`src/rtl/tone_freq_meter_pkg.sv`:
```
// Shared constants, state encoding and width helpers for the tone meter.
// Optional amplitude output is enabled by TONE_FREQ_METER_AMPLITUDE_EN.
package tone_freq_meter_pkg;

  localparam int DEF_SAMPLE_BITS = 12;
  localparam int DEF_FREQ_BITS   = 15;
  localparam int DEF_PHASE_BITS  = 24;
  localparam int DEF_LOG_AVG     = 2;
  localparam int DEF_HYST        = 64;
  localparam int DEF_CNT_BITS    = 26;

  localparam int DEF_QW = DEF_PHASE_BITS + DEF_LOG_AVG + 1;
  localparam int DEF_DW = DEF_CNT_BITS;

  localparam logic [DEF_SAMPLE_BITS-1:0] DEF_MID = 12'h800;
  localparam logic [DEF_FREQ_BITS-1:0] DEF_FREQ_SAT = '1;

  typedef enum logic {
    IDLE    = 1'b0,
    MEASURE = 1'b1
  } meter_state_e;

  function automatic int cnt_width(input int n);
    return $clog2(n + 1);
  endfunction

endpackage

```
`src/rtl/meter_divider.sv`:
```
// Unsigned restoring divider, one quotient bit per clock.
// start is ignored while busy; done pulses for one cycle with quotient valid.
module meter_divider
  import tone_freq_meter_pkg::*;
#(
  parameter int QW = DEF_QW,
  parameter int DW = DEF_DW
) (
  input  logic          clk,
  input  logic          rst_n,
  input  logic          start,
  input  logic [QW-1:0] dividend,
  input  logic [DW-1:0] divisor,
  output logic          busy,
  output logic          done,
  output logic [QW-1:0] quotient
);

  localparam int CW = cnt_width(QW);

  logic [CW-1:0] cnt;
  logic [DW-1:0] rem;
  logic [DW-1:0] dsr;
  logic [QW-1:0] quo;
  logic [DW:0]   trial;
  logic [DW-1:0] diff;
  logic          fits;

  assign trial    = {rem, quo[QW-1]};
  assign fits     = trial >= {1'b0, dsr};
  assign diff     = DW'(trial - {1'b0, dsr});
  assign busy     = cnt != '0;
  assign quotient = quo;

  always_ff @(posedge clk or negedge rst_n) begin
    if (!rst_n) begin
      cnt  <= '0;
      rem  <= '0;
      dsr  <= '0;
      quo  <= '0;
      done <= 1'b0;
    end else begin
      done <= 1'b0;
      if (!busy) begin
        if (start) begin
          cnt <= CW'(QW);
          rem <= '0;
          dsr <= divisor;
          quo <= dividend;
        end
      end else begin
        cnt <= cnt - CW'(1);
        rem <= fits ? diff : trial[DW-1:0];
        quo <= {quo[QW-2:0], fits};
        if (cnt == CW'(1)) done <= 1'b1;
      end
    end
  end

endmodule

```
`src/rtl/tone_freq_meter.sv`:
```
// Tone frequency meter: times 2^LOG_AVG midpoint crossings, divides into a tuning word.
// TONE_FREQ_METER_AMPLITUDE_EN adds a peak-to-peak amplitude output.
module tone_freq_meter
  import tone_freq_meter_pkg::*;
#(
  parameter int SAMPLE_BITS = DEF_SAMPLE_BITS,
  parameter int FREQ_BITS   = DEF_FREQ_BITS,
  parameter int PHASE_BITS  = DEF_PHASE_BITS,
  parameter int LOG_AVG     = DEF_LOG_AVG,
  parameter int HYST        = DEF_HYST,
  parameter int CNT_BITS    = DEF_CNT_BITS
) (
  input  logic                   clk,
  input  logic                   rst_n,
  input  logic [SAMPLE_BITS-1:0] wave,
  input  logic                   wave_valid,
  output logic [FREQ_BITS-1:0]   frequency,
  output logic                   freq_valid,
  output logic                   no_signal
`ifdef TONE_FREQ_METER_AMPLITUDE_EN
  ,
  output logic [SAMPLE_BITS-1:0] amplitude
`endif
);

  localparam int QW    = PHASE_BITS + LOG_AVG + 1;
  localparam int PW    = LOG_AVG + 1;
  localparam int PER_N = 1 << LOG_AVG;

  localparam logic [SAMPLE_BITS-1:0] MID =
    SAMPLE_BITS'(1) << (SAMPLE_BITS - 1);
  localparam logic [SAMPLE_BITS-1:0] ARM_LVL =
    MID - SAMPLE_BITS'(HYST);
  localparam logic [QW-1:0] DIVIDEND =
    QW'(1) << (PHASE_BITS + LOG_AVG);
  localparam logic [CNT_BITS-1:0] CNT_MAX = '1;
  localparam logic [PW-1:0] PER_LAST = PW'(PER_N - 1);
  localparam logic [FREQ_BITS-1:0] FREQ_SAT = '1;

  meter_state_e        state;
  logic [CNT_BITS-1:0] win_cnt;
  logic [PW-1:0]       per_cnt;
  logic                armed;
  logic                xing;
  logic                xing_q;
  logic                timeout;
  logic                win_close;
  logic                close_ok;
  logic                win_start;
  logic                run;
  logic                div_start;
  logic [CNT_BITS-1:0] div_divisor;
  logic                div_busy;
  logic                div_done;
  logic [QW-1:0]       div_q;

  assign xing = armed & wave_valid & (wave >= MID);

  always_ff @(posedge clk or negedge rst_n) begin
    if (!rst_n) begin
      armed  <= 1'b0;
      xing_q <= 1'b0;
    end else begin
      xing_q <= xing;
      if (xing) armed <= 1'b0;
      else if (wave_valid && wave < ARM_LVL) armed <= 1'b1;
    end
  end

  assign timeout   = (state == MEASURE) && (win_cnt == CNT_MAX);
  assign win_close = (state == MEASURE) && !timeout &&
                     xing_q && (per_cnt == PER_LAST);
  // A close while the divider is occupied is dropped but still restarts
  assign close_ok  = win_close && !div_busy && !div_start;
  assign win_start = ((state == IDLE) && xing_q) || win_close;
  assign run       = (state == MEASURE) && !timeout && !win_close;

  always_ff @(posedge clk or negedge rst_n) begin
    if (!rst_n) begin
      state       <= IDLE;
      win_cnt     <= '0;
      per_cnt     <= '0;
      div_start   <= 1'b0;
      div_divisor <= '0;
    end else begin
      div_start <= close_ok;
      if (close_ok) div_divisor <= win_cnt + CNT_BITS'(1);
      unique case (state)
        IDLE:    if (xing_q) state <= MEASURE;
        MEASURE: if (timeout) state <= IDLE;
        default: state <= IDLE;
      endcase
      unique case (1'b1)
        win_start: begin
          win_cnt <= '0;
          per_cnt <= '0;
        end
        run: begin
          win_cnt <= win_cnt + CNT_BITS'(1);
          if (xing_q) per_cnt <= per_cnt + PW'(1);
        end
        default: ;
      endcase
    end
  end

  meter_divider #(
    .QW(QW),
    .DW(CNT_BITS)
  ) u_div (
    .clk      (clk),
    .rst_n    (rst_n),
    .start    (div_start),
    .dividend (DIVIDEND),
    .divisor  (div_divisor),
    .busy     (div_busy),
    .done     (div_done),
    .quotient (div_q)
  );

  always_ff @(posedge clk or negedge rst_n) begin
    if (!rst_n) begin
      frequency  <= '0;
      freq_valid <= 1'b0;
      no_signal  <= 1'b1;
    end else begin
      freq_valid <= div_done;
      if (div_done) begin
        frequency <= |div_q[QW-1:FREQ_BITS] ? FREQ_SAT
                   : div_q[FREQ_BITS-1:0];
        no_signal <= 1'b0;
      end
      if (timeout) no_signal <= 1'b1;
    end
  end

`ifdef TONE_FREQ_METER_AMPLITUDE_EN
  logic [SAMPLE_BITS-1:0] amp_max;
  logic [SAMPLE_BITS-1:0] amp_min;
  logic [SAMPLE_BITS-1:0] amp_win;

  always_ff @(posedge clk or negedge rst_n) begin
    if (!rst_n) begin
      amp_max   <= '0;
      amp_min   <= '1;
      amp_win   <= '0;
      amplitude <= '0;
    end else begin
      if (close_ok)
        amp_win <= (amp_max >= amp_min) ? amp_max - amp_min : '0;
      if (win_start) begin
        amp_max <= '0;
        amp_min <= '1;
      end else if (wave_valid) begin
        if (wave > amp_max) amp_max <= wave;
        if (wave < amp_min) amp_min <= wave;
      end
      if (div_done) amplitude <= amp_win;
    end
  end
`endif

endmodule

```
`config.mk`:
```
export PLATFORM = asap7
export DESIGN_NAME = tone_freq_meter
export DESIGN_NICKNAME = d
export VERILOG_FILES = /design/src/rtl/tone_freq_meter_pkg.sv /design/src/rtl/meter_divider.sv /design/src/rtl/tone_freq_meter.sv
export SDC_FILE = /design/constraint.sdc
export NUM_CORES = 1
export LEC_CHECK = 0
export BUFFER_PORTS_ARGS = -buffer_cell BUFx2_ASAP7_75t_R
export CAP_MARGIN = 20
export CORE_ASPECT_RATIO = 0.75
export CORE_MARGIN = 1
export CORE_UTILIZATION = 50
export CORNER = BC
export CTS_CLUSTER_SIZE = 20
export DETAILED_ROUTE_END_ITERATION = 12
export HOLD_SLACK_MARGIN = 2.0
export PLACE_DENSITY_LB_ADDON = 0.12
export SLEW_MARGIN = 40
export SYNTH_ARGS = -nofsm -noshare
export SYNTH_HDL_FRONTEND = slang
export SYNTH_SLANG_ARGS = --single-unit
export TNS_END_PERCENT = 100
```
`constraint.sdc`:
```
# times in ps, capacitances in fF
create_clock -name clk -period 490 [get_ports clk]
set_input_delay 24.5 -clock clk [delete_from_list [all_inputs] [get_ports clk]]
set_output_delay 24.5 -clock clk [all_outputs]
set_load 2 [all_outputs]
```
* Word-level counts from Yosys, hierarchy flattened *
Index checks and enable logic that the tools add are counted.
Widths: inputs -> output; s select.

operators by class
  add/subtract/negate cells = 4
  $mul = 0
  divide/modulo/power cells = 0
  order comparisons = 3
  eq/ne operators = 4
  shift-type cells = 0
  multiplexer cells = 20
  bitwise operators = 4
  reduce and logical (&&, ||, !) cells = 22

operators by type and width
  kind                   number
  $mux 26                3
  $mux 27                2
  $pmux 26 s2            1
  $ge 27x26->1           1
  $add 26x1->26 const B  1
  $eq 26x26->1 const B   1
  $sub 26x26->26         1
  $mux 15                1
  $ge 12x12->1 const B   1
  $lt 12x11->1 const B   1
  $reduce_or 12->1       1
  $mux 5                 2
  $logic_and 1x1->1      9
  $mux 1                 8
  $reduce_bool 2->1      4
  $pmux 3 s2             1
  $eq 5x1->1 const B     1
  $reduce_bool 5->1      1
  $sub 5x1->5 const B    1
  $logic_not 1->1        4
  $reduce_and 2->1       2
  $add 3x1->3 const B    1
  $eq 3x2->1 const B     1
  $mux 3                 1
  5 further kinds        7

word-level totals
  bits in registers = 161
  latch bits = 0
  memory bits (writable) = 0
  bits in read-only memories = 0
  bits of input ports = 15
  logic and storage cells = 72
  memories kept = 0

* Logic depth before layout (Yosys ltp) *
Gate-level depths: netlist of run 1.

  word-level depth = 10
  depth in mapped cells = 14

* By module *
From an unflattened synthesis of run 1, not the netlist that was laid out.

second synthesis, totals
  cell total of the unflattened synthesis = 1013
  area, all modules = 144.532 sq um

modules (own cells, without submodules)
  module           times used  cells each  area an instance (sq um)  seq. area each (sq um)
  meter_divider    1           623         87.232                    32.222
  tone_freq_meter  1           390         57.299                    28.810

* Worst setup path before layout of run 1 *
No wires, ideal clock.

  kind = reg2reg
  from = register win_cnt[0]
  to = register div_divisor[20]
  setup time = 15.3 ps
  data arrival time = 348.2 ps
  data required time = 474.7 ps
  setup slack = 126.6 ps
  stages on the path, launching flop included = 15
  path buffers = 5
  clock period less this slack = 363.4 ps
  cells stage by stage = DFFASRHQNx1 BUFx3 OR5x1 BUFx3 OR5x1 BUFx3 OR5x1 BUFx3 OR4x1 BUFx6f OR3x2 OR2x6 AND2x2 OR3x1 OAI21x1

on the way
  word-level cells in the longest chain between the ends = 8
  elaborated cells on any way between the ends = 9
  those cells by class = 1 x add/sub; 1 x eq/ne; 7 x reduce/logical

ends and longest elaborated chain
  item                                                   RTL line               text
  start: declaration                                     tone_freq_meter.sv:41  logic [CNT_BITS-1:0] win_cnt;
  start signal: assignment                               tone_freq_meter.sv:99  win_cnt <= win_cnt + CNT_BITS'(1);
  branches (longest 8 deep; another with $add 26x1->26)  --
  end signal: assignment                                 tone_freq_meter.sv:87  if (close_ok) div_divisor <= win_cnt + CNT_BITS'(1);
  end: declaration                                       tone_freq_meter.sv:52  logic [CNT_BITS-1:0] div_divisor;

Several ways; the timed one is not identified.
A chain may end at the register's enable or synchronous reset.

* Final worst setup path of run 1 *
  from = register win_cnt[1]
  to = register win_cnt[22]

on the way
  word-level cells in the longest chain between the ends = 9
  elaborated cells on any way between the ends = 12
  those cells by class = 1 x add/sub; 1 x eq/ne; 1 x mux; 9 x reduce/logical

ends and longest elaborated chain
  item
  branches (longest 9 deep; another with $add 26x1->26)

Several ways; the timed one is not identified.

==> flow_metrics.env, run 1 <==
export IMPL_yosysWarnings=1
export IMPL_cts_post_setup_buffers_inserted=0
export IMPL_core_area_um2=275
export IMPL_area_delta_synth_final_pct=11.7
export IMPL_clock_tree_buffer_depth=2
export IMPL_ant_nets=0
export IMPL_drt_pass1_iterations=4
export IMPL_ys_dominant_reg_cell="DFFASRHQNx1"
export IMPL_power_share_switching=0.406
export IMPL_worstSetupEndpoint="win_cnt[22]"
export IMPL_number_of_max_capacitance_violations_reported=0
export IMPL_cts_inserted_buffers=17
export IMPL_finalWorstPathRequiredPeriod_ps=447
export IMPL_leakagePower_nw=79.2
export IMPL_timing_final_max_slew_violations=0
export IMPL_floorplan_die_height_um=16.4
export IMPL_clock_sinks=161
export IMPL_postCtsHoldBufs=12
export IMPL_critical_path_reg2reg_startpoint="win_cnt[1]"
export IMPL_synth_xor_area_share=0.0565
export IMPL_cts_tree="built"
export IMPL_fin_crit_sh=0.912
export IMPL_globalRouteOverflowTotal=0
export IMPL_number_of_global_route_vias_before_repair=8151
export IMPL_pwr_density_cell_nw_per_um2=19300
export IMPL_synth_seq_area_share=0.439
export IMPL_synthSimpleGateAreaFrac=0.176
export IMPL_outcome="finished, final reports clean"
export IMPL_antenna_cells=0
export IMPL_reg2reg_to="win_cnt[22]"
export IMPL_post_synth_cell_area_avg_um2=0.147
export IMPL_design_power_total_mw=3.00
export IMPL_fraction_of_synthesized_cell_area_taken_by_the_top_area_cell_type=0.439
export IMPL_die_w_um=21.3
export IMPL_drt_wirelength_per_cell_um=2.09
export IMPL_setup_skew_ps=5.25
export IMPL_first_pass_grt_wire_length_um=4140
export IMPL_worstHoldPathType="in -> reg"
export IMPL_drt_total_wl_um=2590
export IMPL_final_net_count=1139
export IMPL_starting_utilization_of_the_core_area=0.506
export IMPL_cts_htree_levels=4
export IMPL_dp_slack_ps=52.3
export IMPL_timing_final_hold_violations=0
export IMPL_critical_path_startpoint="win_cnt[1]"
export IMPL_insertion_delay_ps=65
export IMPL_die_area_um2=350
export IMPL_ys_types=40
export IMPL_cts_repair_resize_count=0
export IMPL_synth_area_leader_cell="DFFASRHQNx1"
export IMPL_io_pin_count=32
export IMPL_worst_slew_pin_transition_ps=158
export IMPL_initial_drc_count=285
export IMPL_rr_worst_depth=9
export IMPL_synthesis_area_um2=139
export IMPL_multiInputGateArea_um2=69.7
export IMPL_synth_seq_cells=161
export IMPL_p_comb_frac=0.548
export IMPL_post_synth_inst_count=948
export IMPL_fraction_of_the_mapped_netlist_area_in_compound_gates=0.253
export IMPL_rows=53
export IMPL_grt_start_max_net_pins=66
export IMPL_criticalPathCategory="reg -> reg"
export IMPL_remaining_drc_errors=0
export IMPL_place_hpwl_um=1820
export IMPL_layout_cells_most_common_list="DFFASRHQNx1 (161), TIEHIx1 (161), INVx1 (93), AO21x1 (86), OAI21x1 (58)"
export IMPL_irDropWorstVdd_mv=4.90
export IMPL_maximum_clock_frequency_mhz=2240
export IMPL_number_of_vias_per_cell=7.54
export IMPL_worst_endpoint_required_ps=538
export IMPL_post_route_cells_drive_above_1_share=0.257
export IMPL_synth_area_top_cells="DFFASRHQNx1 (44%), AO21x1 (5.4%), OAI21x1 (4.9%), XNOR2x2 (4.0%), OA21x2 (3.8%)"
export IMPL_finalWorstSetupSlack_ps=43.1
export IMPL_num_vias=9362
export IMPL_place_gp_congestion=0.566
export IMPL_largest_family_of_logic_cells_by_synthesized_area="compound AO/OA/AOI/OAI gates"
export IMPL_post_synth_fa_ha_maj_area_fraction=0.0156
export IMPL_n_fill_cell=1417
export IMPL_crit_path_start_kind="register"
export IMPL_critical_path_endpoint_type="register"
export IMPL_portBuffers=25
export IMPL_cp_arrival_ps=495
export IMPL_reg2reg_setup_slack_ps=43
export IMPL_timing_final_setup_violations=0
export IMPL_part_of_the_power_in_registers=0.297
export IMPL_globalRouteTotalUtil=0.0915
export IMPL_hold_ws_ps=9.32
export IMPL_rsz0062_at_grt="no"
export IMPL_cts_root_buf="BUFx4"
export IMPL_synthArstFlopShare=1.00
export IMPL_internal_power_mw=1.78
export IMPL_clk_pin_slew_worst_paths_ps=13
export IMPL_layout_area_seq_um2=61.0
export IMPL_path_max_fanout=14
export IMPL_net_switching_power_mw=1.22
export IMPL_power_clock_fraction=0.155
export IMPL_tns_ps=0
export IMPL_slew_headroom=0.505
==> metal layers <==
| metal | track usage | vias to the layer above | wire [µm] |
|---|---|---|---|
| M4 | 0.0206 | 43 | 221 |
| M3 | 0.162 | 461 | 1160 |
| M1 | - | 3510 | - |
| M7 | 0 | - | 0 |
| M2 | 0.253 | 5348 | 1180 |
| M5 | 0.0159 | 0 | 37 |
| M6 | 0 | 0 | 0 |
==> layout make-up <==
| cell class | instances | share of cell area |
|---|---|---|
| Tap cell | 106 | 0.0199 |
| Timing Repair Buffer | 50 | 0.0281 |
| Inverter | 94 | 0.0265 |
| Clock inverter | 10 | 0.0118 |
| Tie cell | 161 | 0.0453 |
| Multi-Input combinational cell | 638 | 0.449 |
| Clock buffer | 22 | 0.0270 |
| Sequential cell | 161 | 0.393 |
==> Yosys cell counts (2+ instances only) <==
cell         instances
AND2x2              48
AND3x1              49
AND4x1               8
AND5x1               2
AO211x2              5
AO21x1              86
AO221x1              8
AO22x1               7
AO31x2               4
AO32x1              29
AOI211x1             2
AOI21x1             27
AOI22x1             16
BUFx2               45
BUFx3                6
BUFx6f               3
DFFASRHQNx1        161
INVx1               93
MAJx2               15
NAND2x1             46
NAND3x1             14
NOR2x1              13
OA211x2             13
OA21x2              52
OA22x2               2
OAI21x1             58
OR2x2               18
OR3x1               46
OR4x1               12
OR5x1                3
XNOR2x2             35
XOR2x2              14
==> per-stage QoR <==
| stage | cells | instance area (µm²) | utilization |
|---|---|---|---|
| floorplan | 1108 | 146 | - |
| global placement | 1196 | 148 | 0.538 |
| detailed placement | 1198 | 149 | 0.540 |
| CTS | 1242 | 155 | 0.565 |
| global route | 1242 | 155 | 0.565 |
| finish | 1242 | 155 | 0.565 |
==> worst max-delay path, stage by stage, from the launching register on <==
cell	delay, ps
DFFASRHQNx1	59
OR5x1	53
OR5x1	54
OR5x1	55
OR4x1	57
NOR2x1	35
AO21x1	43
BUFx3	30
AO21x1	15
OA21x2	15
==> worst min path at each step <==
stage,startpoint,end,depth (start not counted)
floorplan,rst_n,no_signal,0
global placement,wave[11],armed,2
detailed placement,rst_n,frequency[13],1
CTS,wave_valid,xing_q,5
global route,wave_valid,xing_q,5
finish,wave_valid,xing_q,5
==> sequential cells by signal, indices dropped and copies added, names as in the netlist, 3 cells and up <==
signal	flops
u_div.dsr	26
frequency	15
win_cnt	26
div_divisor	26
per_cnt	3
u_div.cnt	5
u_div.rem	26
u_div.quotient	27
==> cell families (layout without fill, tap and decap cells) <==
group / after synthesis / after routing
other: 1 / 161
buffers and inverters: 148 / 176
flip-flops: 161 / 161
XOR/XNOR: 49 / 49
AO/OA/AOI/OAI: 311 / 311
AND/OR/NAND/NOR: 262 / 262
adder cells (fa/ha/maj): 16 / 16
==> power by group through the flow <==
stage               logic, mW  clock network, mW  registers (mW)
global route             1.71              0.485           0.905
finish                   1.64              0.466           0.891
global placement         1.62                  0           0.899
detailed placement       1.63                  0           0.899
CTS                      1.64              0.469           0.891
floorplan                1.54                  0           0.838
(Power assumes the default switching activity.)
==> inputs of run 2 (changes only) <==
==> constraint.sdc (replaced) <==
# times in ps, capacitances in fF
create_clock -name clk -period 370 [get_ports clk]
set_input_delay 18.5 -clock clk [delete_from_list [all_inputs] [get_ports clk]]
set_output_delay 18.5 -clock clk [all_outputs]
set_load 2 [all_outputs]
==> flow_metrics.env, run 2 (synthesized netlist as in run 1, its figures left out) <==
export IMPL_place_gp_congestion=0.564
export IMPL_setup_skew_ps=4.62
export IMPL_timing_final_max_slew_violations=0
export IMPL_pwr_density_cell_nw_per_um2=25500
export IMPL_cts_inserted_buffers=17
export IMPL_number_of_max_capacitance_violations_reported=0
export IMPL_maximum_clock_frequency_mhz=2930
export IMPL_die_area_um2=350
export IMPL_worst_slew_pin_transition_ps=173
export IMPL_initial_drc_count=219
export IMPL_layoutNonFillerInstCount=1257
export IMPL_outcome="finished, final reports clean"
export IMPL_io_pin_count=32
export IMPL_cts_tree="built"
export IMPL_timing_critical_path_depth=10
export IMPL_p_comb_frac=0.557
export IMPL_clock_tree_buffer_depth=2
export IMPL_antenna_cells=0
export IMPL_final_net_count=1154
export IMPL_drt_total_wl_um=2670
export IMPL_cts_repair_resize_count=0
export IMPL_largest_register_ff_count=27
export IMPL_first_pass_grt_wire_length_um=4290
export IMPL_insertion_delay_ps=65
export IMPL_crit_chain="XNOR2x2 > AND2x2 > AND2x2 > OA211x2 > OA21x2 > AO21x1 > AO21x1 > BUFx3 > NAND3x1 > AO32x1"
export IMPL_num_vias=9494
export IMPL_clock_sinks=161
export IMPL_rr_worst_depth=10
export IMPL_finalWorstSetupSlack_ps=28.3
export IMPL_power_clock_fraction=0.154
export IMPL_power_share_switching=0.412
export IMPL_fin_crit_sh=0.924
export IMPL_part_of_the_power_in_registers=0.289
export IMPL_internal_power_mw=2.35
export IMPL_cts_htree_levels=4
export IMPL_finalWorstPathRequiredPeriod_ps=342
export IMPL_crit_path_max_delay_family="compound AO/OA/AOI/OAI gates"
export IMPL_post_route_cells_drive_above_1_share=0.267
export IMPL_timing_final_hold_violations=0
export IMPL_reg2reg_setup_slack_ps=28
export IMPL_globalRouteTotalUtil=0.0953
export IMPL_slew_headroom=0.459
export IMPL_drt_wirelength_per_cell_um=2.13
export IMPL_irDropWorstVdd_mv=5.66
export IMPL_worst_endpoint_required_ps=419
export IMPL_ant_nets=0
export IMPL_place_hpwl_um=1870
export IMPL_slowest_stage="DFFASRHQNx1"
export IMPL_rsz0062_at_grt="no"
export IMPL_portBuffers=25
export IMPL_timing_final_setup_violations=0
export IMPL_leakagePower_nw=80.4
export IMPL_grt_start_max_net_pins=51
export IMPL_cts_root_buf="BUFx4"
export IMPL_placedCellCount=1211
export IMPL_number_of_global_route_vias_before_repair=8338
export IMPL_worstHoldPathType="in -> async"
export IMPL_core_area_um2=275
export IMPL_criticalPathCategory="reg -> reg"
export IMPL_globalRouteOverflowTotal=0
export IMPL_path_buf_inv=1
export IMPL_number_of_vias_per_cell=7.55
export IMPL_layout_cells_most_common_list="DFFASRHQNx1 (161), TIEHIx1 (161), INVx1 (93), AO21x1 (86), OAI21x1 (58)"
export IMPL_clk_pin_slew_worst_paths_ps=16
export IMPL_cp_arrival_ps=390
export IMPL_postCtsHoldBufs=14
export IMPL_drt_pass1_iterations=4
export IMPL_area_delta_synth_final_pct=12.7
export IMPL_crit_path_start_kind="register"
export IMPL_die_w_um=21.3
export IMPL_cts_post_setup_buffers_inserted=0
export IMPL_tns_ps=0
export IMPL_floorplan_die_height_um=16.4
export IMPL_rows=53
export IMPL_worst_path_largest_cell_delay_ps=58
export IMPL_critical_path_endpoint_type="register"
export IMPL_n_fill_cell=1447
export IMPL_starting_utilization_of_the_core_area=0.506
export IMPL_remaining_drc_errors=0
export IMPL_net_switching_power_mw=1.64
export IMPL_dp_slack_ps=36.6
export IMPL_path_max_fanout=16
[run 2: cell types whose count changed in the layout (fill, tap and decap cells not counted), moves of 2 or more]
| cell | before | now |
|---|---|---|
| CKINVDCx6p67 | 0 | 3 |
| BUFx16f | 2 | 0 |
| INVx4 | 2 | 0 |
| INVx3 | 1 | 3 |
| BUFx8 | 3 | 0 |
| BUFx3 | 11 | 26 |
[run 2: metrics by stage]
| stage | util | hold slack, ps | instance area, µm² | power [mW] |
|---|---|---|---|---|
| 6_report | 0.570 | 12.3 | 157 | 3.99 |
| 5_1_grt | 0.570 | 9.80 | 157 | 4.13 |
| 4_1_cts | 0.570 | 9.27 | 157 | 3.99 |
| 3_5_place_dp | 0.542 | 27.9 | 149 | 3.37 |
| 3_3_place_gp | 0.542 | 27.3 | 149 | 3.35 |
| 2_1_floorplan | - | -7.29 | 146 | 3.15 |
[run 2: power by group through the flow]
stage	registers [mW]	clock network, mW	logic, mW
2_1_floorplan	1.11	0	2.04
3_3_place_gp	1.16	0	2.19
3_5_place_dp	1.17	0	2.21
4_1_cts	1.15	0.621	2.22
5_1_grt	1.17	0.643	2.32
6_report	1.15	0.614	2.22
[run 2: path summary, 6_finish.rpt]
path | to | from
worst max register to register | u_div.rem[13] | u_div.dsr[11]
worst min register to register | u_div.quotient[16] | u_div.quotient[15]
worst max-delay path | u_div.rem[13] | u_div.dsr[11]
max in group asynchronous | u_div.rem[1] | rst_n
min in group clk | xing_q | wave[11]
worst min-delay path | win_cnt[8] | rst_n
[run 2: final cells by class]
class / instances / area (µm²) / share of cell area
Tie cell: 161 / 7.04 / 0.0449
Sequential cell: 161 / 61.0 / 0.389
Inverter: 94 / 4.13 / 0.0263
Clock inverter: 14 / 2.99 / 0.0191
Timing Repair Buffer: 65 / 5.19 / 0.0331
Multi-Input combinational cell: 638 / 69.7 / 0.445
Clock buffer: 18 / 3.60 / 0.0230
Tap cell: 106 / 3.09 / 0.0197
[run 2: worst min-delay path, stage by stage]
cell and delay, ps:
BUFx2 10, BUFx2 11, BUFx2 12, BUFx3 17
BUFx6f 26
[run 2: layer usage]
| layer | global-route usage | wire [µm] | vias to the layer above |
|---|---|---|---|
| M1 | - | - | 3540 |
| M7 | 0 | 0 | - |
| M5 | 0.0169 | 42 | 0 |
| M6 | 0 | 0 | 0 |
| M2 | 0.264 | 1220 | 5448 |
| M3 | 0.168 | 1190 | 465 |
| M4 | 0.0213 | 225 | 41 |
==> inputs of run 3 (changes only) <==
--- a/config.mk
+++ b/config.mk
@@ -7,7 +7,6 @@
 export LEC_CHECK = 0
 export BUFFER_PORTS_ARGS = -buffer_cell BUFx2_ASAP7_75t_R
 export CAP_MARGIN = 20
-export CORE_ASPECT_RATIO = 0.75
 export CORE_MARGIN = 1
 export CORE_UTILIZATION = 50
 export CORNER = BC
@@ -15,6 +14,7 @@
 export DETAILED_ROUTE_END_ITERATION = 12
 export HOLD_SLACK_MARGIN = 2.0
 export PLACE_DENSITY_LB_ADDON = 0.12
+export REMOVE_ABC_BUFFERS = 1
 export SLEW_MARGIN = 40
 export SYNTH_ARGS = -nofsm -noshare
 export SYNTH_HDL_FRONTEND = slang
==> flow_metrics.env, run 3 (synthesized netlist as in run 1, its figures left out) <==
export IMPL_antenna_cells=0
export IMPL_remaining_drc_errors=0
export IMPL_globalRouteOverflowTotal=0
export IMPL_worst_slew_pin_transition_ps=180
export IMPL_final_net_count=1152
export IMPL_timing_final_setup_violations=0
export IMPL_starting_utilization_of_the_core_area=0.508
export IMPL_drt_pass1_iterations=4
export IMPL_finalWorstPathRequiredPeriod_ps=342
export IMPL_worstHoldPathType="in -> async"
export IMPL_initial_drc_count=237
export IMPL_p_comb_frac=0.557
export IMPL_finalWorstSetupSlack_ps=27.9
export IMPL_outcome="finished, final reports clean"
export IMPL_number_of_max_capacitance_violations_reported=0
export IMPL_path_max_fanout=10
export IMPL_maximum_clock_frequency_mhz=2920
export IMPL_portBuffers=25
export IMPL_place_hpwl_um=1770
export IMPL_grt_start_max_net_pins=53
export IMPL_area_delta_synth_final_pct=13.3
export IMPL_layoutNonFillerInstCount=1271
export IMPL_setup_skew_ps=6.68
export IMPL_placedCellCount=1226
export IMPL_cts_repair_resize_count=0
export IMPL_clock_tree_buffer_depth=2
export IMPL_cts_inserted_buffers=17
export IMPL_io_pin_count=32
export IMPL_cts_htree_levels=4
export IMPL_largest_register_ff_count=27
export IMPL_die_area_um2=349
export IMPL_net_switching_power_mw=1.65
export IMPL_critical_path_endpoint_type="register"
export IMPL_number_of_vias_per_cell=7.29
export IMPL_drt_wirelength_per_cell_um=2.00
export IMPL_cts_root_buf="BUFx4"
export IMPL_crit_path_start_kind="register"
export IMPL_internal_power_mw=2.34
export IMPL_insertion_delay_ps=66
export IMPL_n_fill_cell=1542
export IMPL_core_area_um2=274
export IMPL_timing_final_hold_violations=0
export IMPL_design_power_total_mw=3.98
export IMPL_criticalPathCategory="reg -> reg"
export IMPL_num_vias=9271
export IMPL_post_route_cells_drive_above_1_share=0.265
export IMPL_number_of_global_route_vias_before_repair=8318
export IMPL_drt_total_wl_um=2540
export IMPL_die_w_um=18.7
export IMPL_floorplan_die_height_um=18.7
export IMPL_place_gp_congestion=0.602
export IMPL_tns_ps=0
export IMPL_part_of_the_power_in_registers=0.288
export IMPL_worst_endpoint_required_ps=417
export IMPL_cp_arrival_ps=390
export IMPL_fin_crit_sh=0.925
export IMPL_power_share_switching=0.414
export IMPL_postLayoutCoreUtil=0.576
export IMPL_ant_nets=0
export IMPL_irDropWorstVdd_mv=10.3
export IMPL_power_clock_fraction=0.155
export IMPL_clock_sinks=161
export IMPL_cts_tree="built"
export IMPL_slew_headroom=0.439
export IMPL_dp_slack_ps=35.4
export IMPL_globalRouteTotalUtil=0.0912
export IMPL_rsz0062_at_grt="no"
export IMPL_timing_final_max_slew_violations=0
export IMPL_pwr_density_cell_nw_per_um2=25300
export IMPL_rows=61
export IMPL_first_pass_grt_wire_length_um=4160
export IMPL_leakagePower_nw=80.7
export IMPL_clk_pin_slew_worst_paths_ps=17
export IMPL_layout_cells_most_common_list="DFFASRHQNx1 (161), TIEHIx1 (161), INVx1 (93), AO21x1 (86), OAI21x1 (58)"
-- run 3: changes by cell type in the layout (fill, tap and decap cells not counted) --
cell       before  now
BUFx3          26   21
BUFx6f          1    5
CKINVDCx8       1    3
INVx3           3    1
BUFx12          1    0
BUFx2          38   37
INVx4           0    1
-- run 3: per-layer routing --
| metal | GRT usage | vias up | wire (µm) |
|---|---|---|---|
| M7 | 0 | - | 0 |
| M6 | 0 | 0 | 0 |
| M5 | 0.0133 | 2 | 27 |
| M4 | 0.0170 | 32 | 168 |
| M3 | 0.184 | 377 | 1280 |
| M2 | 0.233 | 5324 | 1070 |
| M1 | - | 3536 | - |
-- run 3: layout make-up --
class | instances | area (µm²) | share of cell area
clock buffer | 17 | 3.37 | 0.0214
clock inverter | 15 | 3.57 | 0.0227
inverter | 94 | 4.13 | 0.0262
multi-input combinational | 638 | 69.7 | 0.442
sequential | 161 | 61.0 | 0.387
tap | 122 | 3.56 | 0.0226
tie | 161 | 7.04 | 0.0447
timing repair buffer | 63 | 5.26 | 0.0334
-- run 3: worst max-delay path, stage by stage, from the launching register on --
cell and delay, ps:
DFFASRHQNx1 54, OR5x1 39, OR5x1 36, OR5x1 37, OR4x1 34, BUFx3 24
OR3x2 32, OR2x6 22, AND2x2 15, OR3x1 22, OAI21x1 6
-- run 3: worst paths after layout --
path	slack [ps]	depth (start not counted)	to	from
worst max-delay path	28	10	div_divisor[20]	win_cnt[4]
worst max register to register	28	10	div_divisor[20]	win_cnt[4]
min in group clk	13	6	xing_q	wave[11]
worst min-delay path	6	5	per_cnt[0]	rst_n
max in group asynchronous	283	5	u_div.dsr[20]	rst_n
worst min register to register	37	1	u_div.quotient[24]	u_div.quotient[23]
-- run 3: what timing repair did --
item,4_1_cts,5_1_grt
setup buffers,0,0
hold buffers,13,0
hold endpoints to repair,54,0
-- run 3: power by group through the flow --
| stage | sequential [mW] | combinational (mW) | clock [mW] |
|---|---|---|---|
| after floorplan | 1.15 | 1.93 | 0 |
| after global placement | 1.16 | 2.19 | 0 |
| after detailed placement | 1.16 | 2.21 | 0 |
| after CTS | 1.15 | 2.22 | 0.625 |
| after global routing | 1.17 | 2.31 | 0.647 |
| final | 1.15 | 2.22 | 0.619 |
-- run 3: per-stage QoR --
stage	hold slack, ps	cell area, µm²
finish	6.03	158
global route	5.70	158
CTS	6.06	158
detailed placement	28.0	150
global placement	27.3	150
floorplan	-7.29	142
